--- config.mk ---
export PLATFORM = ihp-sg13g2
export DESIGN_NAME = mii_rx_frame
export DESIGN_NICKNAME = d
export VERILOG_FILES = /design/src/rtl/mii_rx_frame.sv
export SDC_FILE = /design/constraint.sdc
export NUM_CORES = 1
export LEC_CHECK = 0
export CORE_UTILIZATION = 60
export DETAILED_ROUTE_END_ITERATION = 6
export DONT_BUFFER_PORTS = 1
export PLACE_DENSITY = 0.79
export SLEW_MARGIN = 25
export SYNTH_ARGS = -nofsm -noshare
export SYNTH_HDL_FRONTEND = slang
export SYNTH_SLANG_ARGS = --single-unit
--- constraint.sdc ---
create_clock -name MRxCLK -period 1.85 [get_ports MRxCLK]
set_input_delay 0.37 -clock MRxCLK [delete_from_list [all_inputs] [get_ports MRxCLK]]
set_output_delay 0.37 -clock MRxCLK [all_outputs]
set_load 0.1 [all_outputs]
--- src/rtl/mii_rx_frame.sv ---
// MII receive framer: strips preamble/SFD, assembles nibbles into bytes and
// reports per-frame length and status (address filter, CRC-32, length, errors).
module mii_rx_frame #(
    parameter int MIN_FL = 64,
    parameter int MAX_FL = 1536
) (
    input  logic        MRxCLK,
    input  logic        prstn_i,
    input  logic        MRxDV,
    input  logic [3:0]  MRxD,
    input  logic        MRxErr,
    input  logic        HUGEN,
    input  logic        PRO,
    input  logic [47:0] MAC_ADDR,
    output logic [7:0]  rx_data_o,
    output logic        rx_valid_o,
    output logic        rx_sof_o,
    output logic        rx_done_o,
    output logic [15:0] rx_len_o,
    output logic [5:0]  rx_status_o
);

    typedef enum logic [1:0] {IDLE, PREAM, DATA, DROP} state_t;

    localparam logic [31:0] CRC_RESIDUE = 32'hC704DD7B;
    localparam logic [15:0] MIN_LEN     = 16'(MIN_FL);
    localparam logic [15:0] MAX_LEN     = 16'(MAX_FL);

    state_t      state, state_nx;
    logic        dv_q;
    logic        start;
    logic        phase;
    logic [3:0]  even;
    logic [15:0] cnt;
    logic [31:0] crc, crc_byte, crc_next;
    logic        err;
    logic        mac_ok, bc_ok;
    logic [7:0]  mac_byte;
    logic [7:0]  byte_in;
    logic        addr_miss;

    // MSB-first register fed LSB-first data bits: the bit-reversed view of the
    // usual reflected Ethernet CRC, hence the matching reversed residue.
    function automatic logic [31:0] crc_nib(input logic [31:0] c, input logic [3:0] d);
        logic [31:0] r;
        r = c;
        for (int i = 0; i < 4; i++) begin
            if (r[31] ^ d[i]) r = (r << 1) ^ 32'h04C11DB7;
            else              r = r << 1;
        end
        return r;
    endfunction

    assign start    = MRxDV & ~dv_q;
    assign byte_in  = {MRxD, even};
    assign crc_next = crc_nib(crc, MRxD);
    assign addr_miss = ~PRO & ((cnt < 16'd6) | ~(mac_ok | bc_ok));

    always_comb begin
        mac_byte = MAC_ADDR[47:40];
        case (cnt[2:0])
            3'd1:    mac_byte = MAC_ADDR[39:32];
            3'd2:    mac_byte = MAC_ADDR[31:24];
            3'd3:    mac_byte = MAC_ADDR[23:16];
            3'd4:    mac_byte = MAC_ADDR[15:8];
            3'd5:    mac_byte = MAC_ADDR[7:0];
            default: mac_byte = MAC_ADDR[47:40];
        endcase
    end

    always_ff @(posedge MRxCLK or negedge prstn_i) begin
        if (!prstn_i) state <= IDLE;
        else          state <= state_nx;
    end

    always_comb begin
        state_nx = state;
        case (state)
            IDLE: begin
                if (start) begin
                    if (MRxD == 4'h5)      state_nx = PREAM;
                    else if (MRxD == 4'hD) state_nx = DATA;
                    else                   state_nx = DROP;
                end
            end
            PREAM: begin
                if (!MRxDV)            state_nx = IDLE;
                else if (MRxD == 4'hD) state_nx = DATA;
                else if (MRxD != 4'h5) state_nx = DROP;
            end
            DATA:    if (!MRxDV) state_nx = IDLE;
            DROP:    if (!MRxDV) state_nx = IDLE;
            default: state_nx = IDLE;
        endcase
    end

    // dv_q resets high so a frame already running at reset release is ignored.
    always_ff @(posedge MRxCLK or negedge prstn_i) begin
        if (!prstn_i) begin
            dv_q        <= 1'b1;
            phase       <= 1'b0;
            even        <= 4'h0;
            cnt         <= 16'h0;
            crc         <= 32'hFFFFFFFF;
            crc_byte    <= 32'hFFFFFFFF;
            err         <= 1'b0;
            mac_ok      <= 1'b0;
            bc_ok       <= 1'b0;
            rx_data_o   <= 8'h0;
            rx_valid_o  <= 1'b0;
            rx_sof_o    <= 1'b0;
            rx_done_o   <= 1'b0;
            rx_len_o    <= 16'h0;
            rx_status_o <= 6'h0;
        end else begin
            dv_q       <= MRxDV;
            rx_valid_o <= 1'b0;
            rx_sof_o   <= 1'b0;
            rx_done_o  <= 1'b0;
            if (state == DATA) begin
                if (MRxDV) begin
                    crc   <= crc_next;
                    phase <= ~phase;
                    if (MRxErr) err <= 1'b1;
                    if (!phase) begin
                        even <= MRxD;
                    end else begin
                        rx_valid_o <= 1'b1;
                        rx_data_o  <= byte_in;
                        rx_sof_o   <= (cnt == 16'h0);
                        crc_byte   <= crc_next;
                        if (cnt < 16'd6) begin
                            if (byte_in != mac_byte) mac_ok <= 1'b0;
                            if (byte_in != 8'hFF)    bc_ok  <= 1'b0;
                        end
                        if (cnt != 16'hFFFF) cnt <= cnt + 16'd1;
                    end
                end else begin
                    // crc_byte excludes any dangling dribble nibble.
                    rx_done_o   <= 1'b1;
                    rx_len_o    <= cnt;
                    rx_status_o <= {addr_miss, crc_byte != CRC_RESIDUE,
                                    (cnt > MAX_LEN) & ~HUGEN, cnt < MIN_LEN,
                                    phase, err};
                end
            end else begin
                phase    <= 1'b0;
                cnt      <= 16'h0;
                crc      <= 32'hFFFFFFFF;
                crc_byte <= 32'hFFFFFFFF;
                err      <= 1'b0;
                mac_ok   <= 1'b1;
                bc_ok    <= 1'b1;
            end
        end
    end

endmodule

Yosys cells after proc, flatten, opt, wreduce, memory -nomap -nowiden
Cells that the tools add are included.
{"block": "totals", "in_bits": 58, "output_inout_bits": 33, "ff_bits": 124, "word_cells": 121}
{"block": "op_classes", "n_eq_ne": 25, "n_bitwise": 19, "n_addsub": 1, "n_mux": 45, "reduce_logical": 12, "n_lt_le_gt_ge": 3}
{"cell": "2-to-1 mux 32 bit", "count": 5}
{"cell": "2-to-1 mux 27 bit", "count": 4}
{"cell": "2-to-1 mux 16 bit", "count": 4}
{"cell": "inverter 14 bit", "count": 4}
{"cell": "case mux 8 bit (5 select lines)", "count": 1}
{"cell": "inequality test 32 bit, second input constant", "count": 1}
{"cell": "2-to-1 mux 1 bit", "count": 24}
{"cell": "adder 16 x 1 -> 16 bit, second input constant", "count": 1}
{"cell": "greater-than comparator 16 x 11 -> 1 bit, second input constant", "count": 1}
{"cell": "zero test 16 bit", "count": 1}
{"cell": "< comparator 16 x 3 -> 1 bit, second input constant", "count": 1}
{"cell": "< comparator 16 x 7 -> 1 bit, second input constant", "count": 1}
{"cell": "inequality test 16 bit, second input constant", "count": 1}
{"cell": "2-to-1 mux 2 bit", "count": 6}
{"cell": "inequality test 2 bit, second input constant", "count": 6}
{"cell": "AND reduction 3 bit", "count": 4}
{"cell": "inequality test 8 bit", "count": 1}
{"cell": "inequality test 8 bit, second input constant", "count": 1}
{"cell": "AND reduction 4 bit", "count": 2}
{"cell": "== test 3 x 2 -> 1 bit, second input constant", "count": 2}
{"cell": "== test 3 bit, second input constant", "count": 2}
{"cell": "inequality test 2 x 1 -> 1 bit, second input constant", "count": 3}
{"cell": "inverter 1 bit", "count": 6}
{"cell": "case mux 2 bit (3 select lines)", "count": 1}
{"cell": "other kinds (13)", "count": 22}

Depth between registers and ports, before layout
Gate-level depths: netlist of run 1.
{"block": "logic_depth", "ltp_word": 11, "ltp_mapped": 10}

Least setup slack after synthesis of run 1
OpenSTA, ideal clock, no wires.
{"block": "synth_path", "path_kind": "input-to-reg", "start": "input port MRxD[0]", "end": "register crc[10]", "path_buffers": 1, "stages": 7, "setup_ns": 0.130, "path_slack_ns": 0.285, "arrival_time_ns": 1.435, "cell_sequence": "buf_4 > xor2_1 > xnor2_1 > xnor2_1 > xnor2_1 > nor2_1 > nor3_1"}
{"block": "synth_via", "elab_chain_len": 9}
{"element": "start, declared", "line": "10", "text": "input logic [3:0] MRxD,"}
{"element": "bitwise XOR 1 bit *", "line": "48", "text": "if (r[31] ^ d[i]) r = (r << 1) ^ 32'h04C11DB7;"}
{"element": "2-to-1 mux 27 bit *", "line": "48"}
{"element": "inverter 14 bit (no line)"}
{"element": "2-to-1 mux 27 bit * (2 in series)", "line": "48"}
{"element": "inverter 14 bit (no line)"}
{"element": "2-to-1 mux 27 bit *", "line": "48"}
{"element": "2-to-1 mux 32 bit *", "line": "121", "text": "if (MRxDV) begin"}
{"element": "2-to-1 mux 32 bit *", "line": "120", "text": "if (state == DATA) begin"}
{"element": "end signal, assigned", "line": "122", "text": "crc <= crc_next;"}
{"element": "end, declared", "line": "35", "text": "logic [31:0] crc, crc_byte, crc_next;"}
Every way passes the cells marked *; elsewhere a longest branch is shown, timed or not. The select of a mux whose other input is x is not followed.
A chain may end at the register's enable or synchronous reset.

Worst setup path in the final report of run 1
{"block": "layout_path", "start": "register cnt[0]", "end": "register cnt[12]"}
{"block": "layout_via", "elab_chain_len": 5, "elab_cells_between_ends": 8, "cone_classes": "1 x add/sub; 2 x eq/ne; 4 x mux; 1 x reduce/logical"}
{"element": "start, declared", "line": "34", "text": "logic [15:0] cnt;"}
{"element": "start signal, assigned", "line": "136", "text": "if (cnt != 16'hFFFF) cnt <= cnt + 16'd1;"}
{"element": "adder 16 x 1 -> 16 bit", "line": "136"}
{"element": "2-to-1 mux 16 bit", "line": "136"}
{"element": "2-to-1 mux 16 bit", "line": "125", "text": "if (!phase) begin"}
{"element": "2-to-1 mux 16 bit", "line": "121"}
{"element": "2-to-1 mux 16 bit", "line": "120"}
Parallel ways exist; a longest one is shown, timed or not. The select of a mux whose other input is x is not followed.

==> reports/summary.json, run 1 <==
{
  "post_cts.repair.setup_buffers": {"value": 0},
  "die_w": {"value": 172.2, "unit": "um"},
  "grt_util_metal3": {"value": 14.36, "unit": "%"},
  "use_metal2": {"value": 24.74, "unit": "%"},
  "finalCriticalPeriod": {"value": 1.621, "unit": "ns"},
  "floorplan.die_area": {"value": 0.02964, "unit": "mm^2"},
  "hold_buffers": {"value": 0},
  "ant_nets": {"value": 0},
  "antenna-diode-count": {"value": 0},
  "synth.top_cell.area_share": {"value": 53.81, "unit": "%"},
  "synthDistinctLibCells": {"value": 31},
  "die_h": {"value": 172.2, "unit": "um"},
  "leakage": {"value": 439.7, "unit": "nW"},
  "drive_above_1_share": {"value": 8.085, "unit": "%"},
  "slew_at_the_pin_closest_to_its_max_slew_limit": {"value": 0.4625, "unit": "ns"},
  "total_negative_setup_slack": {"value": 0, "unit": "ns"},
  "clock_sink_count": {"value": 124},
  "preCtsSetupSlack": {"value": 0.2796, "unit": "ns"},
  "critical_path_class": {"value": "flop to flop"},
  "floorplan.tapcells": {"value": 0},
  "grt_setup_unrepaired": {"value": "no"},
  "tritoncts.num_buffers": {"value": 49},
  "final-hold-violation-count": {"value": 0},
  "finalNetCount": {"value": 761},
  "finalWorstSetupSlack": {"value": 0.2286, "unit": "ns"},
  "n_fill_cell": {"value": 833},
  "critPathCaptureType": {"value": "flop"},
  "cellInternalPower": {"value": 0.005373, "unit": "W"},
  "power.share.sequential": {"value": 62.8, "unit": "%"},
  "clk-insertion-delay-late": {"value": 0.43, "unit": "ns"},
  "htree_levels": {"value": 5},
  "timing.slew.headroom": {"value": 81.55, "unit": "%"},
  "detailedRoute.firstIterationViolations": {"value": 202},
  "top_usage_layer": {"value": "Metal2"},
  "worstPathArrival": {"value": 1.92, "unit": "ns"},
  "io_buffer_count": {"value": 0},
  "setup-violations-final": {"value": 0},
  "clock_path_buffers": {"value": 3},
  "synth.avg_cell_area": {"value": 17.42, "unit": "um^2"},
  "gpl.final_weighted_congestion": {"value": 0.4745},
  "postLayoutCellArea": {"value": 0.01216, "unit": "mm^2"},
  "p_clk_share": {"value": 30.2, "unit": "%"},
  "mappedNetlistNets": {"value": 706},
  "number_of_max_fanout_violations_in_the_final_report": {"value": 1},
  "cts_tree": {"value": "built"},
  "violations": {"value": "max-fanout violations"},
  "via_count": {"value": 4645},
  "route.detailed.vias_per_inst": {"value": 6.589},
  "crit_fanout": {"value": 7},
  "final_min_period_over_clock_period": {"value": 87.64, "unit": "%"},
  "startpoint_type": {"value": "flop"},
  "rows": {"value": 35},
  "clk_pin_slew": {"value": 0.04, "unit": "ns"},
  "timing.hold.ws": {"value": 0.05666, "unit": "ns"},
  "routedWlPerCell": {"value": 28.91, "unit": "um"},
  "grt_max_degree": {"value": 125},
  "first_global_vias": {"value": 4827},
  "core_area": {"value": 0.01810, "unit": "mm^2"},
  "yosys_warnings": {"value": 1},
  "gr_metal4_demand_resource": {"value": 0.1380, "unit": "%"},
  "dpl.hpwl": {"value": 14.92, "unit": "mm"},
  "p_switching": {"value": 0.001430, "unit": "W"},
  "layoutNonFillerInstCount": {"value": 705},
  "most_frequent_standard_cell_in_the_layout_excluding_fill_and_tap_cells": {"value": "sg13g2_dfrbpq_1"},
  "worst_ir_drop_vdd": {"value": 0.006402, "unit": "V"},
  "max_clock_freq": {"value": 0.6168, "unit": "GHz"},
  "drt_first_pass_iters": {"value": 4},
  "final-max-slew-violation-count": {"value": 0},
  "max_cap_viol_count": {"value": 0},
  "cp_required": {"value": 2.15, "unit": "ns"},
  "ff2ff_path_depth": {"value": 7},
  "comb_power_share": {"value": 7.0, "unit": "%"},
  "synthesis.area": {"value": 0.01129, "unit": "mm^2"},
  "grt_usage": {"value": 9.529, "unit": "%"},
  "globalRoute.totalOverflow": {"value": 0},
  "min_delay_path_class": {"value": "primary input to asynchronous set/reset pin"},
  "wire_length_of_the_first_global_routing_pass": {"value": 32.33, "unit": "mm"},
  "routed_wirelength": {"value": 20.38, "unit": "mm"},
  "synth.largest_area_cell": {"value": "sg13g2_dfrbpq_1"},
  "p_per_area": {"value": 559.6, "unit": "mW/mm^2"},
  "post-route-drc-count": {"value": 0},
  "netSwitchingFraction": {"value": 21.02, "unit": "%"},
  "layout-area-overhead-vs-synth": {"value": 7.683, "unit": "%"},
  "clock_tree.root_cell": {"value": "sg13g2_buf_4"},
  "synth_top_cells_by_area": {"value": "sg13g2_dfrbpq_1 (54%), sg13g2_nor2_1 (7.6%), sg13g2_mux2_1 (5.5%)"},
  "synth_seq_cells": {"value": 124},
  "placedCellCount": {"value": 652},
  "design.portCount": {"value": 91},
  "ys_seq_area_share": {"value": 53.81, "unit": "%"},
  "layout_common_cells": {"value": "sg13g2_dfrbpq_1 (124), sg13g2_nor2_1 (118), sg13g2_nand2_1 (53), sg13g2_buf_1 (52), sg13g2_a21oi_1 (49)"},
  "clock_skew": {"value": 0.009254, "unit": "ns"},
  "outcome": {"value": "finished, violations left"},
  "synthesis.instances": {"value": 648},
  "dpl-instance-area": {"value": 0.01128, "unit": "mm^2"},
  "grt_antenna_before_repair": {"value": 0},
  "initial_utilization": {"value": 62.38, "unit": "%"},
  "post_cts_resize_count": {"value": 0}
}
==> critical path: stages (launching register included) <==
cell,delay (ns)
sg13g2_dfrbpq_1,0.24
sg13g2_and2_1,0.20
sg13g2_nand4_1,0.22
sg13g2_nor3_1,0.29
sg13g2_and2_1,0.21
sg13g2_nand4_1,0.15
sg13g2_xor2_1,0.12
sg13g2_nor2_1,0.05
==> power by group through the flow <==
stage,combinational [W],sequential [W],clock [W]
2_1_floorplan,0.000378,0.00427,0
3_3_place_gp,0.000462,0.00431,0
3_5_place_dp,0.000472,0.00431,0
4_1_cts,0.000476,0.00427,0.00207
5_1_grt,0.000528,0.00428,0.00221
6_report,0.000480,0.00427,0.00205
==> synthesized netlist by cell type <==
| cell type | count |
|---|---|
| sg13g2_buf_8 | 1 |
| sg13g2_xnor2_1 | 39 |
| sg13g2_nor2_1 | 118 |
| sg13g2_or3_1 | 1 |
| sg13g2_and3_1 | 2 |
| sg13g2_mux4_1 | 2 |
| sg13g2_and2_1 | 7 |
| sg13g2_buf_2 | 9 |
| sg13g2_or2_1 | 2 |
| sg13g2_or4_1 | 1 |
| sg13g2_buf_1 | 37 |
| sg13g2_and4_1 | 3 |
| sg13g2_nor3_1 | 39 |
| sg13g2_nand2_1 | 53 |
| sg13g2_nor3_2 | 6 |
| sg13g2_inv_1 | 15 |
| sg13g2_a21oi_1 | 49 |
| sg13g2_a221oi_1 | 7 |
| sg13g2_o21ai_1 | 10 |
| sg13g2_a22oi_1 | 3 |
| sg13g2_mux2_2 | 2 |
| sg13g2_nand3_1 | 16 |
| sg13g2_dfrbpq_1 | 124 |
| sg13g2_nand2b_1 | 12 |
| sg13g2_xor2_1 | 19 |
| sg13g2_mux2_1 | 34 |
| sg13g2_buf_4 | 1 |
| sg13g2_nor2b_1 | 13 |
| sg13g2_a21o_1 | 4 |
| sg13g2_nor4_1 | 8 |
| sg13g2_nand4_1 | 11 |
==> metal layers <==
layer	vias to the layer above	wire length [um]
Metal5	-	0
Metal4	0	310
Metal3	77	8720
Metal2	2179	11350
Metal1	2389	-
==> cell type report <==
type	count	area, um^2	share of cell area (%)
Multi-Input combinational cell	461	4745	39.03
Inverter	15	81.65	0.6716
Timing Repair Buffer	52	377.4	3.104
Clock inverter	4	21.77	0.1791
Clock buffer	49	856.4	7.045
Sequential cell	124	6075	49.97
==> worst paths after layout <==
kind                              from           to  slack [ns]
setup / recovery                cnt[0]      cnt[12]        0.23
hold / removal                 prstn_i      crc[20]        0.06
setup reg to reg                cnt[0]      cnt[12]        0.23
hold reg to reg            crc_byte[6]  crc_byte[6]        0.30
max in group asynchronous      prstn_i       crc[9]        1.70
min in group MRxCLK            MRxD[2]      even[2]        0.07
==> metrics by stage <==
stage / power, W / utilization (%)
6_report: 0.006803 / 67.17
5_1_grt: 0.007021 / 67.17
4_1_cts: 0.006823 / 67.17
3_5_place_dp: 0.004782 / 62.32
3_3_place_gp: 0.004768 / 62.32
2_1_floorplan: 0.004651 / -
==> logic make-up after synthesis <==
logic type | count (synthesis) | share of synthesized area (%)
buf+inv | 63 | 4.163
compound gates | 73 | 6.380
xor+xnor | 58 | 7.457
flops | 124 | 53.81
simple gates | 292 | 21.70
mux | 38 | 6.493
==> flip-flops by register name (all words and copies together) (netlist names) <==
register and cells:
crc 32, crc_byte 32, cnt 16, rx_len_o 16
rx_data_o 8, rx_status_o 6, even 4, state 2
bc_ok 1, dv_q 1, err 1, mac_ok 1
phase 1, rx_done_o 1, rx_sof_o 1, rx_valid_o 1
(Power assumes the default switching activity.)
==> run 2, diff against run 1 <==
--- a/config.mk
+++ b/config.mk
@@ -9,6 +9,7 @@
 export DETAILED_ROUTE_END_ITERATION = 6
 export DONT_BUFFER_PORTS = 1
 export PLACE_DENSITY = 0.79
+export RECOVER_POWER = 25
 export SLEW_MARGIN = 25
 export SYNTH_ARGS = -nofsm -noshare
 export SYNTH_HDL_FRONTEND = slang
==> constraint.sdc (replaced) <==
create_clock -name MRxCLK -period 1.7 [get_ports MRxCLK]
set_input_delay 0.34 -clock MRxCLK [delete_from_list [all_inputs] [get_ports MRxCLK]]
set_output_delay 0.34 -clock MRxCLK [all_outputs]
set_load 0.1 [all_outputs]
==> reports/summary.json, run 2 (synthesis results as in run 1) <==
{
  "cp_num_cells": {"value": 7, "change": "unchanged"},
  "detailroute.wirelength.metal3": {"value": 8.855, "unit": "mm", "change": "was 8.720 mm"},
  "n_fill_cell": {"value": 817, "change": "was 833"},
  "ant_nets": {"value": 0, "change": "unchanged"},
  "finalNetCount": {"value": 765, "change": "was 761"},
  "finalCriticalPeriod": {"value": 1.549, "unit": "ns", "change": "was 1.621 ns"},
  "ff2ff_setup_slack": {"value": 0.15, "unit": "ns", "change": "was 0.23 ns"},
  "critPathCaptureType": {"value": "flop", "change": "unchanged"},
  "leakage": {"value": 439.3, "unit": "nW", "change": "was 439.7 nW"},
  "layout_common_cells": {"value": "sg13g2_dfrbpq_1 (123), sg13g2_nor2_1 (118), sg13g2_nand2_1 (53), sg13g2_buf_1 (52), sg13g2_a21oi_1 (49)", "change": "was sg13g2_dfrbpq_1 (124), sg13g2_nor2_1 (118), sg13g2_nand2_1 (53), sg13g2_buf_1 (52), sg13g2_a21oi_1 (49)"},
  "critical_path.max_stage_delay": {"value": 0.28, "unit": "ns", "change": "was 0.29 ns"},
  "rows": {"value": 35, "change": "unchanged"},
  "final-hold-violation-count": {"value": 0, "change": "unchanged"},
  "grt_setup_unrepaired": {"value": "no", "change": "unchanged"},
  "worst_ir_drop_vdd": {"value": 0.004641, "unit": "V", "change": "was 0.006402 V"},
  "die_w": {"value": 172.2, "unit": "um", "change": "unchanged"},
  "drive_above_1_share": {"value": 8.886, "unit": "%", "change": "was 8.085%"},
  "dpl.hpwl": {"value": 14.87, "unit": "mm", "change": "was 14.92 mm"},
  "critical_path.reg2reg.endpoint": {"value": "mac_ok", "change": "was cnt[12]"},
  "total_negative_setup_slack": {"value": 0, "unit": "ns", "change": "unchanged"},
  "critPathBufInv": {"value": 1, "change": "was 0"},
  "htree_levels": {"value": 5, "change": "unchanged"},
  "drt_first_pass_iters": {"value": 4, "change": "unchanged"},
  "detailedRoute.firstIterationViolations": {"value": 295, "change": "was 202"},
  "startpoint_type": {"value": "flop", "change": "unchanged"},
  "crit_fanout": {"value": 7, "change": "unchanged"},
  "wire_length_of_the_first_global_routing_pass": {"value": 32.08, "unit": "mm", "change": "was 32.33 mm"},
  "worstPathArrival": {"value": 1.84, "unit": "ns", "change": "was 1.92 ns"},
  "worstReg2RegStart": {"value": "cnt[2]", "change": "was cnt[0]"},
  "routedWlPerCell": {"value": 28.79, "unit": "um", "change": "was 28.91 um"},
  "dpl-instance-area": {"value": 0.01133, "unit": "mm^2", "change": "was 0.01128 mm^2"},
  "most_frequent_standard_cell_in_the_layout_excluding_fill_and_tap_cells": {"value": "sg13g2_dfrbpq_1", "change": "unchanged"},
  "post_cts.repair.setup_buffers": {"value": 0, "change": "unchanged"},
  "clock_path_buffers": {"value": 3, "change": "unchanged"},
  "final_min_period_over_clock_period": {"value": 91.12, "unit": "%", "change": "was 87.64%"},
  "post-route-drc-count": {"value": 0, "change": "unchanged"},
  "largest_registers": {"value": "crc (32), crc_byte (32)", "change": "unchanged"},
  "grt_max_degree": {"value": 125, "change": "unchanged"},
  "gpl.final_weighted_congestion": {"value": 0.4528, "change": "was 0.4745"},
  "grt_antenna_before_repair": {"value": 0, "change": "unchanged"},
  "cts_tree": {"value": "built", "change": "unchanged"},
  "clock_sink_count": {"value": 124, "change": "unchanged"},
  "metal4_wire_length": {"value": 491, "unit": "um", "change": "was 310 um"},
  "clock_skew": {"value": 0.01017, "unit": "ns", "change": "was 0.009254 ns"},
  "tritoncts.num_buffers": {"value": 49, "change": "unchanged"},
  "setup-violations-final": {"value": 0, "change": "unchanged"},
  "min_delay_path_class": {"value": "primary input to asynchronous set/reset pin", "change": "unchanged"},
  "critical_path.top_delay_family": {"value": "compound AO/OA/AOI/OAI gates", "change": "was simple AND/OR/NAND/NOR gates"},
  "number_of_max_fanout_violations_in_the_final_report": {"value": 1, "change": "unchanged"},
  "clk_pin_slew": {"value": 0.04, "unit": "ns", "change": "about the same"},
  "die_h": {"value": 172.2, "unit": "um", "change": "unchanged"},
  "critical_path.slowest_cell": {"value": "sg13g2_a221oi_1", "change": "was sg13g2_nor3_1"},
  "antenna-diode-count": {"value": 0, "change": "unchanged"},
  "routed_wirelength": {"value": 20.42, "unit": "mm", "change": "was 20.38 mm"},
  "cp_required": {"value": 1.99, "unit": "ns", "change": "was 2.15 ns"},
  "timing.slew.headroom": {"value": 82.04, "unit": "%", "change": "was 81.55%"},
  "floorplan.tapcells": {"value": 0, "change": "unchanged"},
  "violations": {"value": "max-fanout violations", "change": "unchanged"},
  "endpoint": {"value": "mac_ok", "change": "was cnt[12]"},
  "design.portCount": {"value": 91, "change": "unchanged"},
  "initial_utilization": {"value": 62.38, "unit": "%", "change": "unchanged"},
  "clk-insertion-delay-late": {"value": 0.42, "unit": "ns", "change": "was 0.43 ns"},
  "route.detailed.vias_per_inst": {"value": 6.601, "change": "was 6.589"},
  "floorplan.die_area": {"value": 0.02964, "unit": "mm^2", "change": "unchanged"},
  "timing.critical_path.from": {"value": "cnt[2]", "change": "was cnt[0]"},
  "io_buffer_count": {"value": 0, "change": "unchanged"},
  "postLayoutCellArea": {"value": 0.01222, "unit": "mm^2", "change": "was 0.01216 mm^2"},
  "final-max-slew-violation-count": {"value": 0, "change": "unchanged"},
  "clock_tree.root_cell": {"value": "sg13g2_buf_4", "change": "unchanged"},
  "outcome": {"value": "finished, violations left", "change": "unchanged"},
  "layout-area-overhead-vs-synth": {"value": 8.213, "unit": "%", "change": "was 7.683%"},
  "grt_usage": {"value": 9.394, "unit": "%", "change": "was 9.529%"},
  "p_per_area": {"value": 607.2, "unit": "mW/mm^2", "change": "was 559.6 mW/mm^2"},
  "wl_metal2": {"value": 11.07, "unit": "mm", "change": "was 11.35 mm"},
  "slew_at_the_pin_closest_to_its_max_slew_limit": {"value": 0.4502, "unit": "ns", "change": "was 0.4625 ns"},
  "via_count": {"value": 4680, "change": "was 4645"},
  "first_global_vias": {"value": 4734, "change": "was 4827"},
  "max_clock_freq": {"value": 0.6456, "unit": "GHz", "change": "was 0.6168 GHz"},
  "globalRoute.totalOverflow": {"value": 0, "change": "unchanged"},
  "ff2ff_path_depth": {"value": 7, "change": "unchanged"},
  "max_cap_viol_count": {"value": 0, "change": "unchanged"},
  "core_area": {"value": 0.01810, "unit": "mm^2", "change": "unchanged"},
  "critical_path_class": {"value": "flop to flop", "change": "unchanged"},
  "crit_path_cell_trace": {"value": "buf_1, mux2_1, a221oi_1, xnor2_1, nor4_1, nand4_1, a22oi_1", "change": "was and2_1, nand4_1, nor3_1, and2_1, nand4_1, xor2_1, nor2_1"}
}
## run 2: what timing repair did
item | 4_1_cts | 5_1_grt
resized for setup | 0 | 2
hold buffers | 0 | 0
setup endpoints to repair | 0 | 2
## run 2: routing by layer
layer   vias up  part of all wire [%]  GRT usage [%]
Metal1     2396                     -              -
Metal2     2181                    54          24.22
Metal3      103                    43          14.32
Metal4        0                   2.4        0.09202
Metal5        -                     0              0
## run 2: cell type report
type | count | area, um^2 | share of cell area [%]
clock buffers | 49 | 856.4 | 7.010
clock inverters | 4 | 21.77 | 0.1782
inverters | 15 | 81.65 | 0.6683
multi-input cells | 461 | 4752 | 38.90
flip-flops and latches | 124 | 6076 | 49.74
repair buffers | 56 | 428.2 | 3.505
## run 2: worst min-delay path by stage
stage,slack [ns],cells after the start,to
finish,0.03,0,crc[4]
CTS,0.03,2,rx_status_o[5]
global placement,0.28,2,err
floorplan,0.26,2,err
global route,0.02,2,rx_status_o[5]
detailed placement,0.28,2,err
## run 2: where the power goes
group / total (W) / switching, W / internal [W]
combinational: 0.000520 / 0.000279 / 0.000241
clock: 0.00225 / 0.000851 / 0.00140
sequential: 0.00465 / 0.000438 / 0.00421
## run 2: per-stage QoR
| step | instances | utilization [%] | total power [W] | worst slack [ns] | hold slack, ns |
|---|---|---|---|---|---|
| 6_report | 709 | 67.50 | 0.007418 | 0.1510 | 0.02620 |
| 5_1_grt | 709 | 67.50 | 0.007641 | 0.03646 | 0.02307 |
| 4_1_cts | 709 | 67.45 | 0.007428 | 0.1453 | 0.03423 |
| 3_5_place_dp | 656 | 62.60 | 0.005202 | 0.1755 | 0.2813 |
| 3_3_place_gp | 656 | 62.60 | 0.005185 | 0.2279 | 0.2819 |
| 2_1_floorplan | 648 | - | 0.005061 | 0.1647 | 0.2617 |
==> run 3, diff against run 2 <==
--- a/config.mk
+++ b/config.mk
@@ -5,10 +5,10 @@
 export SDC_FILE = /design/constraint.sdc
 export NUM_CORES = 1
 export LEC_CHECK = 0
-export CORE_UTILIZATION = 60
+export CORE_UTILIZATION = 56
 export DETAILED_ROUTE_END_ITERATION = 6
 export DONT_BUFFER_PORTS = 1
-export PLACE_DENSITY = 0.79
+export PLACE_DENSITY = 0.78
 export RECOVER_POWER = 25
 export SLEW_MARGIN = 25
 export SYNTH_ARGS = -nofsm -noshare
==> constraint.sdc (replaced) <==
create_clock -name MRxCLK -period 1.25 [get_ports MRxCLK]
set_input_delay 0.1875 -clock MRxCLK [delete_from_list [all_inputs] [get_ports MRxCLK]]
set_output_delay 0.1875 -clock MRxCLK [all_outputs]
set_load 0.1 [all_outputs]
==> reports/summary.json, run 3 (synthesis results as in run 1) <==
{
  "outcome": {"value": "finished, violations left", "change": "unchanged"},
  "violations": {"value": "negative hold slack, max-fanout violations, negative setup slack", "change": "was max-fanout violations"},
  "layoutNonFillerInstCount": {"value": 821, "change": "was 709"},
  "max_cap_viol_count": {"value": 0, "change": "unchanged"},
  "clk_pin_slew": {"value": 0.03, "unit": "ns", "change": "was 0.04 ns"},
  "startpoint_type": {"value": "flop", "change": "unchanged"},
  "min_delay_path_class": {"value": "primary input to asynchronous set/reset pin", "change": "unchanged"},
  "ff2ff_path_depth": {"value": 10, "change": "was 7"},
  "grt_antenna_before_repair": {"value": 0, "change": "unchanged"},
  "drive_above_1_share": {"value": 21.19, "unit": "%", "change": "was 8.886%"},
  "timing.slew.headroom": {"value": 82.36, "unit": "%", "change": "was 82.04%"},
  "clk-insertion-delay-late": {"value": 0.36, "unit": "ns", "change": "was 0.42 ns"},
  "metal4_wire_length": {"value": 1.292, "unit": "mm", "change": "was 491 um"},
  "floorplan.tapcells": {"value": 0, "change": "unchanged"},
  "initial_utilization": {"value": 57.00, "unit": "%", "change": "was 62.38%"},
  "setup-violations-final": {"value": 21, "change": "was 0"},
  "cts_tree": {"value": "built", "change": "unchanged"},
  "postLayoutCellArea": {"value": 0.01434, "unit": "mm^2", "change": "was 0.01222 mm^2"},
  "crit_fanout": {"value": 7, "change": "unchanged"},
  "worstReg2RegStart": {"value": "cnt[0]", "change": "was cnt[2]"},
  "slew_at_the_pin_closest_to_its_max_slew_limit": {"value": 0.4423, "unit": "ns", "change": "was 0.4502 ns"},
  "drt_first_pass_iters": {"value": 4, "change": "unchanged"},
  "tritoncts.num_buffers": {"value": 49, "change": "unchanged"},
  "final_min_period_over_clock_period": {"value": 106.7, "unit": "%", "change": "was 91.12%"},
  "post-route-drc-count": {"value": 0, "change": "unchanged"},
  "most_frequent_standard_cell_in_the_layout_excluding_fill_and_tap_cells": {"value": "sg13g2_dfrbpq_1", "change": "unchanged"},
  "finalCriticalPeriod": {"value": 1.334, "unit": "ns", "change": "was 1.549 ns"},
  "number_of_max_fanout_violations_in_the_final_report": {"value": 1, "change": "unchanged"},
  "gpl.final_weighted_congestion": {"value": 0.4473, "change": "was 0.4528"},
  "io_buffer_count": {"value": 0, "change": "unchanged"},
  "ff2ff_setup_slack": {"value": -0.08, "unit": "ns", "change": "was 0.15 ns"},
  "first_global_vias": {"value": 5352, "change": "was 4734"},
  "globalRoute.totalOverflow": {"value": 0, "change": "unchanged"},
  "routedWlPerCell": {"value": 29.60, "unit": "um", "change": "was 28.79 um"},
  "clock_tree.root_cell": {"value": "sg13g2_buf_8", "change": "was sg13g2_buf_4"},
  "design.portCount": {"value": 91, "change": "unchanged"},
  "final-max-slew-violation-count": {"value": 0, "change": "unchanged"},
  "rows": {"value": 37, "change": "was 35"},
  "layout-area-overhead-vs-synth": {"value": 26.99, "unit": "%", "change": "was 8.213%"},
  "route.detailed.vias_per_inst": {"value": 6.624, "change": "was 6.601"},
  "wire_length_of_the_first_global_routing_pass": {"value": 37.10, "unit": "mm", "change": "was 32.08 mm"},
  "floorplan.die_area": {"value": 0.03132, "unit": "mm^2", "change": "was 0.02964 mm^2"},
  "preCtsSetupSlack": {"value": -0.1179, "unit": "ns", "change": "was 0.1755 ns"},
  "detailedRoute.firstIterationViolations": {"value": 396, "change": "was 295"},
  "critical_path_class": {"value": "flop to flop", "change": "unchanged"},
  "max_clock_freq": {"value": 0.7497, "unit": "GHz", "change": "was 0.6456 GHz"},
  "routed_wirelength": {"value": 24.30, "unit": "mm", "change": "was 20.42 mm"},
  "die_w": {"value": 177.0, "unit": "um", "change": "was 172.2 um"},
  "antenna-diode-count": {"value": 0, "change": "unchanged"},
  "largest_registers": {"value": "crc (32), crc_byte (32)", "change": "unchanged"},
  "finalWorstSetupSlack": {"value": -0.08395, "unit": "ns", "change": "was 0.1510 ns"},
  "critPathCaptureType": {"value": "flop", "change": "unchanged"},
  "timing.hold.ws": {"value": -0.05576, "unit": "ns", "change": "was 0.02620 ns"},
  "worst_ir_drop_vdd": {"value": 0.004832, "unit": "V", "change": "was 0.004641 V"},
  "clock_path_buffers": {"value": 3, "change": "unchanged"},
  "detailroute.wirelength.metal3": {"value": 9.573, "unit": "mm", "change": "was 8.855 mm"},
  "dpl-instance-area": {"value": 0.01197, "unit": "mm^2", "change": "was 0.01133 mm^2"},
  "placedCellCount": {"value": 724, "change": "was 656"},
  "worstPathArrival": {"value": 1.57, "unit": "ns", "change": "was 1.84 ns"},
  "clock_sink_count": {"value": 124, "change": "unchanged"},
  "critical_path.reg2reg.endpoint": {"value": "mac_ok", "change": "unchanged"},
  "dpl.hpwl": {"value": 15.29, "unit": "mm", "change": "was 14.87 mm"},
  "htree_levels": {"value": 5, "change": "unchanged"},
  "layout_common_cells": {"value": "sg13g2_dfrbpq_1 (116), sg13g2_nor2_1 (104), sg13g2_buf_1 (89), sg13g2_buf_2 (52), sg13g2_nand2_1 (47)", "change": "was sg13g2_dfrbpq_1 (123), sg13g2_nor2_1 (118), sg13g2_nand2_1 (53), sg13g2_buf_1 (52), sg13g2_a21oi_1 (49)"},
  "final-hold-violation-count": {"value": 80, "change": "was 0"},
  "ant_nets": {"value": 0, "change": "unchanged"},
  "leakage": {"value": 465.8, "unit": "nW", "change": "was 439.3 nW"},
  "wl_metal2": {"value": 13.43, "unit": "mm", "change": "was 11.07 mm"},
  "fin_total_pwr": {"value": 0.01266, "unit": "W", "change": "was 0.007418 W"},
  "grt_max_degree": {"value": 112, "change": "was 125"},
  "cp_required": {"value": 1.48, "unit": "ns", "change": "was 1.99 ns"},
  "grt_setup_unrepaired": {"value": "yes", "change": "was no"},
  "die_h": {"value": 177.0, "unit": "um", "change": "was 172.2 um"},
  "finalNetCount": {"value": 877, "change": "was 765"},
  "p_per_area": {"value": 883.1, "unit": "mW/mm^2", "change": "was 607.2 mW/mm^2"},
  "core_area": {"value": 0.01980, "unit": "mm^2", "change": "was 0.01810 mm^2"},
  "via_count": {"value": 5438, "change": "was 4680"},
  "clock_skew": {"value": 0.003937, "unit": "ns", "change": "was 0.01017 ns"},
  "grt_usage": {"value": 10.34, "unit": "%", "change": "was 9.394%"}
}
## run 3: area by class of cell
type,instances,area (um^2)
multi-input cells,461,4973
clock buffers,49,1504
clock inverters,4,21.77
inverters,15,81.65
flip-flops and latches,124,6089
fillers,801,5469
repair buffers,168,1666
## run 3: worst max path at each step
stage | from | endpoint | slack, ns
after global routing | cnt[0] | mac_ok | -0.22
final | cnt[0] | mac_ok | -0.08
after detailed placement | cnt[2] | mac_ok | -0.12
after CTS | cnt[0] | mac_ok | -0.07
after global placement | cnt[0] | mac_ok | -0.06
after floorplan | MRxD[3] | crc[11] | -0.11
## run 3: stage by stage
step           utilization (%)  TNS, ns
2_1_floorplan                -   -1.673
3_3_place_gp             60.45  -0.1388
3_5_place_dp             60.45  -0.8335
4_1_cts                  70.22  -0.2388
5_1_grt                  72.39   -2.780
6_report                 72.39  -0.7139
## run 3: timing repair
action | in CTS | in global routing
hold endpoints to repair | 33 | 0
pin swaps | 19 | 51
gates resized for setup | 17 | 58
setup buffers | 10 | 18
hold buffers | 14 | 0
setup endpoints to repair | 29 | 43
## run 3: critical path, stage by stage, from the launching register on
cell             delay [ns]
sg13g2_dfrbpq_2        0.19
sg13g2_buf_8           0.09
sg13g2_buf_8           0.08
sg13g2_buf_1           0.07
sg13g2_nand2_1         0.03
sg13g2_nand3_1         0.08
sg13g2_a221oi_1        0.17
sg13g2_xnor2_1         0.12
sg13g2_nor4_2          0.16
sg13g2_nand4_1         0.13
sg13g2_a22oi_1         0.09
## run 3: where the power goes
group | internal, W | total (W) | switching (W)
registers | 0.00574 | 0.00587 | 0.000129
logic | 0.000507 | 0.00148 | 0.000969
clock network | 0.00379 | 0.00532 | 0.00152
## run 3: metal layers
metal | GRT usage, % | vias up | share of wire [%]
Metal5 | 0 | - | 0.016
Metal4 | 0.3034 | 4 | 5.3
Metal3 | 14.56 | 233 | 39
Metal2 | 28.04 | 2580 | 55
Metal1 | - | 2621 | -
